$ cat config.mk
export PLATFORM = ihp-sg13g2
export DESIGN_NAME = ro_pair_measure_ctrl
export DESIGN_NICKNAME = d
export VERILOG_FILES = /design/src/rtl/ro_puf_pkg.sv /design/src/rtl/ro_count_compare.sv /design/src/rtl/ro_pair_measure_ctrl.sv
export SDC_FILE = /design/constraint.sdc
export NUM_CORES = 1
export LEC_CHECK = 0
export BUFFER_PORTS_ARGS = -buffer_cell sg13g2_buf_2
export CELL_PAD_IN_SITES_DETAIL_PLACEMENT = 1
export CELL_PAD_IN_SITES_GLOBAL_PLACEMENT = 2
export CORE_ASPECT_RATIO = 1.5
export CORE_MARGIN = 25
export CORE_UTILIZATION = 42
export DETAILED_ROUTE_END_ITERATION = 16
export PLACE_DENSITY_LB_ADDON = 0.1
export SETUP_SLACK_MARGIN = 0.15
export SYNTH_ARGS = -nofsm -noshare
export SYNTH_HDL_FRONTEND = slang
export SYNTH_SLANG_ARGS = --single-unit
$ cat constraint.sdc
create_clock -name clk -period 5.3 [get_ports clk]
set_input_delay 1.06 -clock clk [delete_from_list [all_inputs] [get_ports clk]]
set_output_delay 1.06 -clock clk [all_outputs]
set_load 0.01 [all_outputs]
$ cat src/rtl/ro_puf_pkg.sv
// Shared types for the ring-oscillator PUF measurement controller.
// Holds the count width and the controller FSM state encoding.
package ro_puf_pkg;

    localparam int COUNT_W = 16;

    typedef enum logic [2:0] {
        S_IDLE,
        S_CLEAR,
        S_RUN,
        S_SETTLE,
        S_CAPTURE,
        S_DONE
    } state_e;

endpackage

$ cat src/rtl/ro_count_compare.sv
// Combinational compare of two RO counts: a > b, a == b and |a - b|.
// Ports: a, b (COUNT_W) in; gt, eq, abs_diff out.
module ro_count_compare
    import ro_puf_pkg::*;
(
    input  logic [COUNT_W-1:0] a,
    input  logic [COUNT_W-1:0] b,
    output logic               gt,
    output logic               eq,
    output logic [COUNT_W-1:0] abs_diff
);

    always_comb begin
        gt       = a > b;
        eq       = a == b;
        abs_diff = gt ? (a - b) : (b - a);
    end

endmodule

$ cat src/rtl/ro_pair_measure_ctrl.sv
// Sequences one RO-pair measurement: clear, run, settle, capture, report.
// Ports: clk, reset, start in; ro0_count/ro1_count in; ro_enable,
// ro_reset_n, busy, done, response, tie, diff_mag out (all registered).
module ro_pair_measure_ctrl
    import ro_puf_pkg::*;
#(
    parameter int unsigned CLEAR_CYCLES  = 2,
    parameter int unsigned WINDOW_CYCLES = 1000,
    parameter int unsigned SETTLE_CYCLES = 4
) (
    input  logic               clk,
    input  logic               reset,
    input  logic               start,
    input  logic [COUNT_W-1:0] ro0_count,
    input  logic [COUNT_W-1:0] ro1_count,
    output logic               ro_enable,
    output logic               ro_reset_n,
    output logic               busy,
    output logic               done,
    output logic               response,
    output logic               tie,
    output logic [COUNT_W-1:0] diff_mag
);

    // Phase counter is loaded with (duration - 1) and counts down to zero.
    localparam logic [15:0] CLR_LD = 16'(CLEAR_CYCLES - 1);
    localparam logic [15:0] WIN_LD = 16'(WINDOW_CYCLES - 1);
    localparam logic [15:0] SET_LD = 16'(SETTLE_CYCLES - 1);

    state_e             state_q, state_d;
    logic [15:0]        phase_q, phase_d;
    logic [COUNT_W-1:0] cap0_q, cap0_d;
    logic [COUNT_W-1:0] cap1_q, cap1_d;
    logic               resp_q, resp_d;
    logic               tie_q, tie_d;
    logic [COUNT_W-1:0] diff_q, diff_d;
    logic               en_q, en_d;
    logic               rstn_q, rstn_d;
    logic               busy_q, busy_d;
    logic               done_q, done_d;

    logic               cmp_gt;
    logic               cmp_eq;
    logic [COUNT_W-1:0] cmp_diff;

    ro_count_compare u_cmp (
        .a        (cap0_q),
        .b        (cap1_q),
        .gt       (cmp_gt),
        .eq       (cmp_eq),
        .abs_diff (cmp_diff)
    );

    always_comb begin
        state_d = state_q;
        phase_d = phase_q;
        cap0_d  = cap0_q;
        cap1_d  = cap1_q;
        resp_d  = resp_q;
        tie_d   = tie_q;
        diff_d  = diff_q;
        unique case (state_q)
            S_IDLE: begin
                if (start) begin
                    state_d = S_CLEAR;
                    phase_d = CLR_LD;
                end
            end
            S_CLEAR: begin
                if (phase_q == '0) begin
                    state_d = S_RUN;
                    phase_d = WIN_LD;
                end else begin
                    phase_d = phase_q - 16'd1;
                end
            end
            S_RUN: begin
                if (phase_q == '0) begin
                    state_d = S_SETTLE;
                    phase_d = SET_LD;
                end else begin
                    phase_d = phase_q - 16'd1;
                end
            end
            S_SETTLE: begin
                if (phase_q == '0) begin
                    // Oscillators have been off for the settle time,
                    // so the counts are stable and safe to sample.
                    state_d = S_CAPTURE;
                    phase_d = '0;
                    cap0_d  = ro0_count;
                    cap1_d  = ro1_count;
                end else begin
                    phase_d = phase_q - 16'd1;
                end
            end
            S_CAPTURE: begin
                state_d = S_DONE;
                phase_d = '0;
                resp_d  = cmp_gt;
                tie_d   = cmp_eq;
                diff_d  = cmp_diff;
            end
            S_DONE: begin
                state_d = S_IDLE;
                phase_d = '0;
            end
            default: begin
                state_d = S_IDLE;
                phase_d = '0;
            end
        endcase
        // Outputs decode the next state so they are registered yet
        // line up with the state they describe.
        en_d   = state_d == S_RUN;
        rstn_d = state_d != S_CLEAR;
        busy_d = state_d != S_IDLE;
        done_d = state_d == S_DONE;
    end

    always_ff @(posedge clk or posedge reset) begin
        if (reset) begin
            state_q <= S_IDLE;
            phase_q <= '0;
            cap0_q  <= '0;
            cap1_q  <= '0;
            resp_q  <= 1'b0;
            tie_q   <= 1'b0;
            diff_q  <= '0;
            en_q    <= 1'b0;
            rstn_q  <= 1'b0;
            busy_q  <= 1'b0;
            done_q  <= 1'b0;
        end else begin
            state_q <= state_d;
            phase_q <= phase_d;
            cap0_q  <= cap0_d;
            cap1_q  <= cap1_d;
            resp_q  <= resp_d;
            tie_q   <= tie_d;
            diff_q  <= diff_d;
            en_q    <= en_d;
            rstn_q  <= rstn_d;
            busy_q  <= busy_d;
            done_q  <= done_d;
        end
    end

    assign ro_enable  = en_q;
    assign ro_reset_n = rstn_q;
    assign busy       = busy_q;
    assign done       = done_q;
    assign response   = resp_q;
    assign tie        = tie_q;
    assign diff_mag   = diff_q;

endmodule

## Yosys cells after proc, flatten, opt, wreduce, memory -nomap -nowiden

Index checks and enable logic that the tools add are counted.

| operators by class | value |
|---|---|
| add/subtract/negate cells | 3 |
| $lt $le $gt $ge | 1 |
| equal/unequal tests | 9 |
| muxes and demuxes | 11 |
| reduce and logical (&&, ||, !) cells | 4 |

Operator list:

| kind | count |
|---|---|
| $mux W16 | 5 |
| $pmux W16 S4 | 1 |
| $sub A16 B16 Y16 | 2 |
| $eq A16 B16 Y1 | 1 |
| $gt A16 B16 Y1 | 1 |
| $logic_not A16 Y1 | 1 |
| $sub A16 B1 Y16 const B | 1 |
| $pmux W3 S5 | 1 |
| $mux W3 | 4 |
| $eq A3 B2 Y1 const B | 3 |
| $eq A3 B3 Y1 const B | 2 |
| $eq A3 B1 Y1 const B | 1 |
| $logic_not A3 Y1 | 1 |
| $ne A3 B1 Y1 const B | 1 |
| $reduce_bool A3 Y1 | 1 |
| $ne A2 B2 Y1 const B | 1 |
| $reduce_and A2 Y1 | 1 |

| storage, ports and cells | value |
|---|---|
| register bits | 73 |
| input bits | 35 |
| output and inout port bits | 22 |
| logic and storage cells | 39 |

## Depth between registers and ports, before layout

Gate-level depths: netlist of run 1.

| logic depth | value |
|---|---|
| depth in word-level cells | 4 |
| depth in mapped cells | 13 |
| gate-level depth less buffers | 10 |

## By module

Synthesis of run 1 repeated with hierarchy kept, for this count alone.

| second synthesis, totals | value |
|---|---|
| cell total of the unflattened synthesis | 492 |
| area, all modules | 8166.5 µm² |

Modules (own cells, without submodules):

| module | times used | cells an instance | area each (µm²) | sequential area each (µm²) |
|---|---|---|---|---|
| ro_pair_measure_ctrl | 1 | 240 | 5586.5 | 3576.2 |
| ro_count_compare | 1 | 252 | 2580.0 | 0.0 |

## Worst setup path after synthesis of run 1

No wires, ideal clock.

| timing | value |
|---|---|
| kind | flip-flop to flip-flop |
| from | reg cap0_q[1] |
| to | reg diff_q[2] (netlist: diff_mag[2]) |
| setup time | 0.128 ns |
| arrival time | 1.714 ns |
| data required time | 5.172 ns |
| path slack | 3.458 ns |
| stages on the path, launching flop included | 13 |
| path buffers | 2 |
| clock period less this slack | 1.842 ns |
| path through | dfrbpq_1 > nand2b_2 > a221oi_1 > nand2b_1 > a221oi_1 > buf_4 > a221oi_1 > a21oi_2 > nor2_2 > buf_8 > mux2_2 > xnor2_1 > o21ai_1 |

| on the way | value |
|---|---|
| word-level cells in the longest chain between the ends | 2 |
| elaborated cells on any way between the ends | 4 |
| those cells by class | add/sub: 2; order compare: 1; mux: 1 |

Ends and longest elaborated chain:

| item | RTL line | text |
|---|---|---|
| start, declared | ro_pair_measure_ctrl.sv:32 | `logic [COUNT_W-1:0] cap0_q, cap0_d;` |
| start signal, assigned | ro_pair_measure_ctrl.sv:137 | `cap0_q <= cap0_d;` |
| $sub A16 B16 Y16 or $gt A16 B16 Y1 (tied branches) | ro_count_compare.sv:16, ro_count_compare.sv:14 |  |
| $mux W16 (*) | ro_count_compare.sv:16 | `abs_diff = gt ? (a - b) : (b - a);` |
| end signal, assigned | ro_pair_measure_ctrl.sv:141 | `diff_q <= diff_d;` |
| end, declared | ro_pair_measure_ctrl.sv:36 | `logic [COUNT_W-1:0] diff_q, diff_d;` |

Every way passes the cells marked *; elsewhere a longest branch is shown, timed or not.
A chain may end at the register's enable or synchronous reset.

## Worst setup path in the final report of run 1

| timing | value |
|---|---|
| from | reg phase_q[0] |
| to | reg cap1_q[7] |

| on the way | value |
|---|---|
| word-level cells in the longest chain between the ends | 2 |

Ends and longest elaborated chain:

| item | RTL line | text |
|---|---|---|
| start, declared | ro_pair_measure_ctrl.sv:31 | `logic [15:0] phase_q, phase_d;` |
| start signal, assigned | ro_pair_measure_ctrl.sv:136 | `phase_q <= phase_d;` |
| $logic_not A16 Y1 | ro_pair_measure_ctrl.sv:86 | `if (phase_q == '0) begin` |
| $reduce_and A2 Y1 (no source line) | n/a |  |
| end signal, assigned | ro_pair_measure_ctrl.sv:138 | `cap1_q <= cap1_d;` |
| end, declared | ro_pair_measure_ctrl.sv:33 | `logic [COUNT_W-1:0] cap1_q, cap1_d;` |

Every way passes these cells.

==> qor.yml, run 1 <==
dp_hpwl_um: 14700
layout_setup_ws_ns: 2.47
dieArea_um2: 36900
hold_buffers: 0
cp_max_fo: 8
p_leak_nw: 618
antenna_left: 0
gr-total-overflow: 0
finalCritPeriodShare_pct: 53.3
hold_violations: 0
pre_cts_slack_ns: 2.45
reg2reg_from: "phase_q[0]"
first_pass_iters: 4
tritoncts: "built"
cp_data_required_time_ns: 5.50
finalWirelength_um: 18200
rr_worst_depth: 14
num_antenna_cells: 0
slew_viol_final: 0
finalNetCount: 663
taps: 0
drt_iter0_drc: 230
multi_input_area_um2: 4260
grt_max_degree: 17
cts_buffers: 17
dieWidth_um: 165
initial_core_util_pct: 43.0
hold_depth: 2
ys_warn_count: 1
skew_ns: 0.0305
maxCapViolations: 0
max_freq_mhz: 354
busiest_layer: "Metal2"
hold_class: "reg2reg"
grt_util_all_layers_pct: 6.96
synth_cells: 553
fin_crit_ns: 2.83
drc: 0
cts_setup_buffers: 0
antenna_found_initial: 0
insertion_delay_ns: 0.31
hold_end: "response"
grt_use_metal4_pct: 0.160
drive_gt1_share_pct: 15.3
yosysSeqAreaShare_pct: 42.7
die_h_um: 223
globalRoutemetal2Util_pct: 19.5
cts.htree.levels: 4
clock_path_buffers: 2
crit_type: "reg2reg"
grt_pass1_vias: 4219
worstHoldStart: "response"
drv_fanout: 1
ys.flop_type: "dfrbpq_1"
vias: 4051
core_area_um2: 19500
violations: "fanout limit"
io_buffers: 56
netlist_area_um2: 8380
critPathLaunchType: "flip-flop"
r2r_end: "cap1_q[7]"
wire_per_inst_um: 28.8
rsz0062_at_grt: "no"
arrival_ns: 3.02
nFillCells: 1374
power_density_nw_per_um2: 237
postSynthAreaPerCell_um2: 15.2
post-route-util_pct: 48.9
gr-usage-metal3_pct: 9.32
root_buffer: "buf_8"
vdd_ir_drop_max_mv: 3.86
clkTransAtPathRegs_ns: 0.03
clkSinkCount: 73
vias_per_cell: 6.40
hold_slack_ns: 0.289
areaGrowthSynthToFinish_pct: 13.8
regArea_um2: 3580
slew_headroom_pct: 82.3
status: "finished with violations"
syn-num-nets: 588
rows: 45
setup_violations: 0
ff2ff_setup_slack_ns: 2.47
worst_pin_slew_ns: 0.444
gp_congestion: 0.466
synth_cell_type_count: 38
synth-seq-cells: 73
cp-end-kind: "flip-flop"
post_cts_resized: 0
tns_ns: 0
ios: 57
grt_pass1_wl_um: 28300
==> sequential cells by signal, indices dropped and copies added (netlist names), 3 cells and up <==
name and count:
cap0_q 16, cap1_q 16, diff_mag 16, phase_q 16
state_q 3
==> layer usage <==
metal   up-vias  wire (µm)
Metal5        -          0
Metal4        0        362
Metal3       48       6840
Metal2     1889      11000
Metal1     2114          -
==> where the power goes <==
part / total (mW) / internal [mW] / switching [mW]
combinational: 0.633 / 0.268 / 0.365
clock: 0.654 / 0.456 / 0.197
sequential: 0.973 / 0.894 / 0.0788
total: 2.26 / 1.62 / 0.641
==> cells in the mapped netlist (13+ instances only) <==
cell type / number / area, µm²
o21ai_1: 77 / 699
dfrbpq_1: 73 / 3580
nand2_1: 73 / 530
nor2_1: 38 / 276
inv_1: 30 / 163
a21oi_1: 29 / 263
nand2b_1: 24 / 218
nor2b_1: 22 / 200
mux2_1: 20 / 363
buf_1: 15 / 109
xor2_1: 14 / 203
a221oi_1: 13 / 189
==> critical path, stage by stage, from the launching register on <==
cell and delay, ns:
dfrbpq_1 0.23, nor4_2 0.26, and4_1 0.25, nand2b_2 0.08, nor2_2 0.10, nand2b_2 0.10, nor3_2 0.10, nand3_1 0.21
nor2_2 0.24, buf_2 0.21, buf_1 0.18, buf_1 0.17, buf_1 0.18, buf_1 0.21, mux2_1 0.20
==> final cells by class <==
class,count,area share (%)
Timing Repair Buffer,89,7.86
Sequential cell,73,37.5
Clock buffer,17,7.86
Inverter,30,1.71
Multi-Input combinational cell,417,44.7
Clock inverter,7,0.399
==> kinds of logic (layout without fill, tap and decap cells) <==
| family | after synthesis | after routing | share of synthesized area, % |
|---|---|---|---|
| compound gates | 138 | 138 | 16.5 |
| xor+xnor | 22 | 22 | 3.81 |
| buf+inv | 63 | 143 | 6.51 |
| flops | 73 | 73 | 42.7 |
| mux | 28 | 28 | 6.23 |
| simple gates | 229 | 229 | 24.3 |
==> per-stage QoR <==
| step | cell area (µm²) | total power [mW] | instances |
|---|---|---|---|
| final | 9540 | 2.26 | 633 |
| after global placement | 8750 | 1.60 | 609 |
| after CTS | 9540 | 2.27 | 633 |
| after floorplan | 8380 | 1.46 | 553 |
| after detailed placement | 8750 | 1.61 | 609 |
| after global routing | 9540 | 2.38 | 633 |
==> worst max path at each step <==
| stage | start | to | slack (ns) |
|---|---|---|---|
| after floorplan | reset | busy | 2.76 |
| after global placement | phase_q[0] | cap1_q[7] | 2.54 |
| after detailed placement | phase_q[0] | cap1_q[7] | 2.45 |
| after CTS | phase_q[0] | cap1_q[7] | 2.46 |
| after global routing | phase_q[0] | cap0_q[6] | 2.25 |
| final | phase_q[0] | cap1_q[7] | 2.47 |
==> layout by cell type, fill, tap and decap left out, drive strengths merged, types with 7 or more instances in the layout <==
master,n
a21o,12
a21oi,30
a221oi,13
and2,8
buf,106
dfrbpq,73
inv,37
mux2,28
nand2,74
nand2b,28
nand3,7
nand4,8
nor2,41
nor2b,23
nor3,11
nor4,9
o21ai,77
xnor2,8
xor2,14
No activity file was read; power rests on OpenSTA's default activity.
==> inputs of run 2 (changes only) <==
--- a/config.mk
+++ b/config.mk
@@ -5,12 +5,13 @@
 export SDC_FILE = /design/constraint.sdc
 export NUM_CORES = 1
 export LEC_CHECK = 0
+export ABC_AREA = 1
 export BUFFER_PORTS_ARGS = -buffer_cell sg13g2_buf_2
 export CELL_PAD_IN_SITES_DETAIL_PLACEMENT = 1
 export CELL_PAD_IN_SITES_GLOBAL_PLACEMENT = 2
 export CORE_ASPECT_RATIO = 1.5
 export CORE_MARGIN = 25
-export CORE_UTILIZATION = 42
+export CORE_UTILIZATION = 33
 export DETAILED_ROUTE_END_ITERATION = 16
 export PLACE_DENSITY_LB_ADDON = 0.1
 export SETUP_SLACK_MARGIN = 0.15
==> constraint.sdc (replaced) <==
create_clock -name clk -period 2.3 [get_ports clk]
set_input_delay 0.46 -clock clk [delete_from_list [all_inputs] [get_ports clk]]
set_output_delay 0.46 -clock clk [all_outputs]
set_load 0.01 [all_outputs]
==> qor.yml, run 2 <==
status: "finished with violations"  # unchanged
violations: "fanout limit"  # unchanged
layout_setup_ws_ns: 0.306  # was 2.47 ns
tns_ns: 0  # unchanged
vias_per_cell: 5.40  # was 6.40
io_buffers: 56  # unchanged
crit_chain: "nor3_2 > nand2_2 > nor2_2 > nand2_2 > nor2_2 > nand3_1 > nor2_2 > nand2_2 > nor2_2 > nand3_1 > nor3_2 > buf_2 > nand2_1 > nand2_1 > nor2_1 > nor2_1 > nand2_1"  # was nor4_2 > and4_1 > nand2b_2 > nor2_2 > nand2b_2 > nor3_2 > nand3_1 > nor2_2 > buf_2 > buf_1 > buf_1 > buf_1 > buf_1 > mux2_1
synth_top_cell_area_share_pct: 45.5  # was 42.7%
setup_violations: 0  # unchanged
ys_warn_count: 1  # unchanged
drv_fanout: 1  # unchanged
r2r_end: "busy"  # was cap1_q[7]
synth-seq-cells: 73  # unchanged
initial_core_util_pct: 33.9  # was 43.0%
hold_class: "reg2reg"  # unchanged
root_buffer: "buf_8"  # unchanged
hold_slack_ns: 0.292  # was 0.289 ns
cpPeakStageDelay_ns: 0.20  # was 0.26 ns
vias: 3980  # was 4051
worst_pin_slew_ns: 0.302  # was 0.444 ns
ios: 57  # unchanged
critPathCapture: "busy"  # was cap1_q[7]
placed_area_um2: 8560  # was 8750 µm²
cpMostUsedCell: "nor2_2"  # was buf_1
grt_util_all_layers_pct: 5.63  # was 6.96%
crit_type: "reg2reg"  # unchanged
pre_cts_slack_ns: 0.0546  # was 2.45 ns
finalWirelength_um: 17100  # was 18200 µm
cp_max_fo: 5  # was 8
netlist_area_um2: 7860  # was 8380 µm²
syn-num-nets: 652  # was 588
rsz0062_at_grt: "yes"  # was no
rows: 49  # was 45
wire_per_inst_um: 23.2  # was 28.8 µm
antenna_found_initial: 0  # unchanged
gp_congestion: 0.516  # was 0.466
synthTopCellsByArea: "dfrbpq_1 (45%), nand2_1 (13%), nor2_1 (8.8%), inv_1 (7.3%), a21oi_1 (6.9%)"  # was dfrbpq_1 (43%), o21ai_1 (8.3%), nand2_1 (6.3%), mux2_1 (4.3%), nor2_1 (3.3%)
yosysMostFrequentCell: "nand2_1"  # was o21ai_1
maxCapViolations: 0  # unchanged
hold_violations: 0  # unchanged
drc: 0  # unchanged
dieArea_um2: 42100  # was 36900 µm²
postSynthAreaPerCell_um2: 12.7  # was 15.2 µm²
clock_path_buffers: 2  # unchanged
grt_pass1_vias: 4334  # was 4219
rr_worst_depth: 17  # was 14
crit_slowest_cell: "dfrbpq_2"  # was nor4_2
insertion_delay_ns: 0.30  # was 0.31 ns
clkSinkCount: 73  # unchanged
ys_top_cells_by_count: "nand2_1 (138), inv_1 (105), nor2_1 (95)"  # was o21ai_1 (77), dfrbpq_1 (73), nand2_1 (73)
gr-total-overflow: 0  # unchanged
fin_crit_ns: 1.99  # was 2.83 ns
grt_max_degree: 17  # unchanged
arrival_ns: 2.17  # was 3.02 ns
yosysSeqAreaShare_pct: 45.5  # was 42.7%
cp_data_required_time_ns: 2.48  # was 5.50 ns
max_freq_mhz: 502  # was 354 MHz
grt_pass1_wl_um: 27300  # was 28300 µm
vdd_ir_drop_max_mv: 9.87  # was 3.86 mV
cts.htree.levels: 4  # unchanged
cp-startpoint: "phase_q[1]"  # was phase_q[0]
taps: 0  # unchanged
power_density_nw_per_um2: 379  # was 237 nW/µm²
p_leak_nw: 835  # was 618 nW
cts_buffers: 17  # unchanged
core_area_um2: 23200  # was 19500 µm²
finalNetCount: 767  # was 663
finalPower_mw: 3.60  # was 2.26 mW
areaGrowthSynthToFinish_pct: 20.9  # was 13.8%
drive_gt1_share_pct: 14.0  # was 15.3%
slew_headroom_pct: 88.0  # was 82.3%
num_antenna_cells: 0  # unchanged
dieWidth_um: 176  # was 165 µm
ff2ff_setup_slack_ns: 0.31  # was 2.47 ns
antenna_left: 0  # unchanged
drt_iter0_drc: 135  # was 230
critPathLaunchType: "flip-flop"  # unchanged
layout_common_cells: "nand2_1 (137), inv_1 (112), nor2_1 (95)"  # was o21ai_1 (77), nand2_1 (73), dfrbpq_1 (73)
die_h_um: 239  # was 223 µm
synth_top_area_cell: "dfrbpq_1"  # unchanged
post-route-cell-area_um2: 9500  # was 9540 µm²
slew_viol_final: 0  # unchanged
layout_commonest_cell: "nand2_1"  # was o21ai_1
finalCritPeriodShare_pct: 86.7  # was 53.3%
first_pass_iters: 4  # unchanged
dp_hpwl_um: 14000  # was 14700 µm
clkTransAtPathRegs_ns: 0.03  # about the same
reg2reg_from: "phase_q[1]"  # was phase_q[0]
synth_cells: 617  # was 553
synth_cell_type_count: 23  # was 38
ys.flop_type: "dfrbpq_1"  # unchanged
skew_ns: 0.00429  # was 0.0305 ns
cp-end-kind: "flip-flop"  # unchanged
tritoncts: "built"  # unchanged
-- run 2: worst min-delay path by stage --
stage,start,end,slack (ns),cells after the start
3_3_place_gp,diff_mag[12],diff_mag[12],0.28,2
6_report,diff_mag[15],diff_mag[15],0.29,2
3_5_place_dp,diff_mag[12],diff_mag[12],0.29,2
4_1_cts,diff_mag[12],diff_mag[12],0.30,2
2_1_floorplan,phase_q[15],phase_q[15],0.27,2
5_1_grt,diff_mag[11],diff_mag[11],0.31,2
-- run 2: layer usage --
| layer | vias to the layer above | routed length, µm | GRT usage [%] |
|---|---|---|---|
| Metal2 | 1738 | 9620 | 14.3 |
| Metal5 | - | 0 | 0 |
| Metal3 | 19 | 7360 | 8.77 |
| Metal4 | 0 | 126 | 0 |
| Metal1 | 2223 | - | - |
-- run 2: cells by family (layout without fill, tap and decap cells) --
logic type	count (synthesis)	count (layout)	share of synthesized area [%]
AND/OR/NAND/NOR	298	298	29.4
buffers and inverters	120	240	9.32
XOR/XNOR	16	16	2.95
AO/OA/AOI/OAI	110	110	12.8
flip-flops	73	73	45.5
-- run 2: worst max-delay path: cells and delay by family (launching register included) --
kind,cells,cell delay (ns)
buffers and inverters,1,0.13
DFF,1,0.20
and+or+nand+nor,16,1.55
-- run 2: layout make-up --
cell class              count  area (µm²)
clock buffers              17         749
clock inverters             7        38.1
fillers                  1747       13700
inverters                 105         572
multi-input cells         424        3560
flip-flops and latches     73        3580
repair buffers            111         998
-- run 2: per-stage QoR --
stage	utilization (%)	std cells
after floorplan	-	617
after global placement	36.9	702
after detailed placement	36.9	702
after CTS	40.4	728
after global routing	40.9	737
final	40.9	737
-- run 2: what timing repair did --
action,4_1_cts,5_1_grt
endpoints found under the setup margin,25,61
gates resized for setup,0,19
pin swaps,0,5
hold buffers,0,0
setup buffers,2,9
-- run 2: power by group --
group | total [mW] | switching (mW) | internal (mW)
combinational | 0.317 | 0.186 | 0.131
sequential | 1.79 | 0.0305 | 1.76
clock | 1.50 | 0.447 | 1.05
==> inputs of run 3 (changes only) <==
--- a/config.mk
+++ b/config.mk
@@ -13,7 +13,7 @@
 export CORE_MARGIN = 25
 export CORE_UTILIZATION = 33
 export DETAILED_ROUTE_END_ITERATION = 16
-export PLACE_DENSITY_LB_ADDON = 0.1
+export PLACE_DENSITY = 0.85
 export SETUP_SLACK_MARGIN = 0.15
 export SYNTH_ARGS = -nofsm -noshare
 export SYNTH_HDL_FRONTEND = slang
==> qor.yml, run 3 (synthesis results as in run 2) <==
status: "finished with violations"  # unchanged
violations: "fanout limit"  # unchanged
critPathLaunchType: "flip-flop"  # unchanged
antenna_found_initial: 0  # unchanged
p_leak_nw: 844  # was 835 nW
clkTransAtPathRegs_ns: 0.03  # about the same
cp-end-kind: "flip-flop"  # unchanged
drc: 0  # unchanged
finalCritPeriodShare_pct: 85.5  # was 86.7%
gp_congestion: 0.507  # was 0.516
slew_viol_final: 0  # unchanged
antenna_left: 0  # unchanged
root_buffer: "buf_8"  # unchanged
post-route-cell-area_um2: 9320  # was 9500 µm²
first_pass_iters: 4  # unchanged
layout_commonest_cell: "nand2_1"  # unchanged
rsz0062_at_grt: "yes"  # unchanged
placed_area_um2: 8490  # was 8560 µm²
pre_cts_slack_ns: 0.0842  # was 0.0546 ns
tritoncts: "built"  # unchanged
initial_core_util_pct: 33.9  # unchanged
dp_hpwl_um: 13600  # was 14000 µm
cpPeakStageDelay_ns: 0.21  # was 0.20 ns
drv_fanout: 1  # unchanged
cp_top_family: "simple AND/OR/NAND/NOR gates"  # unchanged
cpMostUsedCell: "nor2_2"  # unchanged
power_density_nw_per_um2: 383  # was 379 nW/µm²
drt_iter0_drc: 133  # was 135
drive_gt1_share_pct: 13.0  # was 14.0%
worst_pin_slew_ns: 0.332  # was 0.302 ns
setup_violations: 0  # unchanged
dieWidth_um: 176  # unchanged
arrival_ns: 2.14  # was 2.17 ns
num_antenna_cells: 0  # unchanged
vdd_ir_drop_max_mv: 9.45  # was 9.87 mV
cts_buffers: 17  # unchanged
layout_setup_ws_ns: 0.334  # was 0.306 ns
layout_common_cells: "nand2_1 (138), inv_1 (112), nor2_1 (95)"  # was nand2_1 (137), inv_1 (112), nor2_1 (95)
dieArea_um2: 42100  # unchanged
clock_path_buffers: 2  # unchanged
areaGrowthSynthToFinish_pct: 18.5  # was 20.9%
io_buffers: 56  # unchanged
insertion_delay_ns: 0.30  # about the same
wire_per_inst_um: 22.8  # was 23.2 µm
hold_violations: 0  # unchanged
finalNetCount: 752  # was 767
crit_chain: "nor3_2 > nand2_2 > nor2_2 > nand2_2 > nor2_2 > nand3_1 > nor2_2 > nand2_2 > nor2_2 > nand3_1 > nor3_2 > nand3_1 > buf_4 > buf_1 > buf_2 > nor2_1 > a21oi_1"  # was nor3_2 > nand2_2 > nor2_2 > nand2_2 > nor2_2 > nand3_1 > nor2_2 > nand2_2 > nor2_2 > nand3_1 > nor3_2 > buf_2 > nand2_1 > nand2_1 > nor2_1 > nor2_1 > nand2_1
tns_ns: 0  # unchanged
die_h_um: 239  # unchanged
vias: 3948  # was 3980
slew_headroom_pct: 86.7  # was 88.0%
grt_max_degree: 17  # unchanged
crit_type: "reg2reg"  # unchanged
grt_pass1_wl_um: 25900  # was 27300 µm
crit_slowest_cell: "dfrbpq_1"  # was dfrbpq_2
crit_buf_inv: 3  # was 1
gr-total-overflow: 0  # unchanged
cts.htree.levels: 4  # unchanged
taps: 0  # unchanged
fin_crit_ns: 1.97  # was 1.99 ns
hold_buffers: 0  # unchanged
max_freq_mhz: 509  # was 502 MHz
core_area_um2: 23200  # unchanged
ios: 57  # unchanged
finalWirelength_um: 16500  # was 17100 µm
grt_pass1_vias: 4170  # was 4334
cp_data_required_time_ns: 2.48  # about the same
cp_max_fo: 8  # was 5
vias_per_cell: 5.47  # was 5.40
maxCapViolations: 0  # unchanged
grt_util_all_layers_pct: 5.38  # was 5.63%
clkSinkCount: 73  # unchanged
rows: 49  # unchanged
skew_ns: 0.0100  # was 0.00429 ns
hold_class: "reg2reg"  # unchanged
## run 3: changes by cell type in the layout (fill, tap and decap cells not counted), sizes merged
cell and delta:
buf -15
## run 3: worst reg2reg max path, stage delays in order, from the launching register on
cell and delay, ns:
dfrbpq_1 0.21, nor3_2 0.14, nand2_2 0.08, nor2_2 0.10
nand2_2 0.08, nor2_2 0.09, nand3_1 0.13, nor2_2 0.09
nand2_2 0.07, nor2_2 0.07, nand3_1 0.12, nor3_2 0.11
nand3_1 0.10, buf_4 0.11, buf_1 0.13, buf_2 0.13
nor2_1 0.06, a21oi_1 0.04
## run 3: final timing paths
path | endpoint | from | slack [ns] | cells past startpoint
min | diff_mag[15] | diff_mag[15] | 0.29 | 2
max | cap0_q[10] | phase_q[1] | 0.33 | 17
min reg2reg | diff_mag[15] | diff_mag[15] | 0.29 | 2
max in group asynchronous | phase_q[10] | reset | 1.30 | 4
min in group asynchronous | cap0_q[11] | reset | 0.63 | 3
max reg2reg | cap0_q[10] | phase_q[1] | 0.33 | 17
## run 3: timing repair
item                       4_1_cts  5_1_grt
pin swaps                        2        4
setup endpoints to repair       23       39
setup buffers                    2        2
resized for setup                0        6
## run 3: metal layers
| layer | part of all wire, % | wire [µm] | vias up | global-route usage [%] |
|---|---|---|---|---|
| Metal5 | 0.15 | 24 | - | 0 |
| Metal3 | 39 | 6470 | 43 | 7.80 |
| Metal4 | 2.2 | 360 | 2 | 0.167 |
| Metal1 | - | - | 2183 | - |
| Metal2 | 58 | 9600 | 1720 | 14.2 |
## run 3: area by class of cell
class / count / area (µm²)
clock buffer: 17 / 749
clock inverter: 7 / 38.1
sequential: 73 / 3580
fill: 1755 / 13900
multi-input combinational: 424 / 3550
inverter: 105 / 572
timing repair buffer: 96 / 831
## run 3: stage by stage
step                      hold slack, ns  power [mW]  cells  utilization (%)
after CTS                          0.297        3.61    720             40.1
final                              0.292        3.57    722             40.2
after floorplan                    0.269        2.02    617                -
after global routing               0.298        3.70    722             40.2
after global placement             0.284        2.09    694             36.6
after detailed placement           0.288        2.11    694             36.6
## run 3: report_power, final
| part | total [mW] | switching (mW) | internal [mW] |
|---|---|---|---|
| Clock | 1.48 | 0.427 | 1.05 |
| Sequential | 1.79 | 0.0305 | 1.76 |
| Combinational | 0.308 | 0.186 | 0.121 |
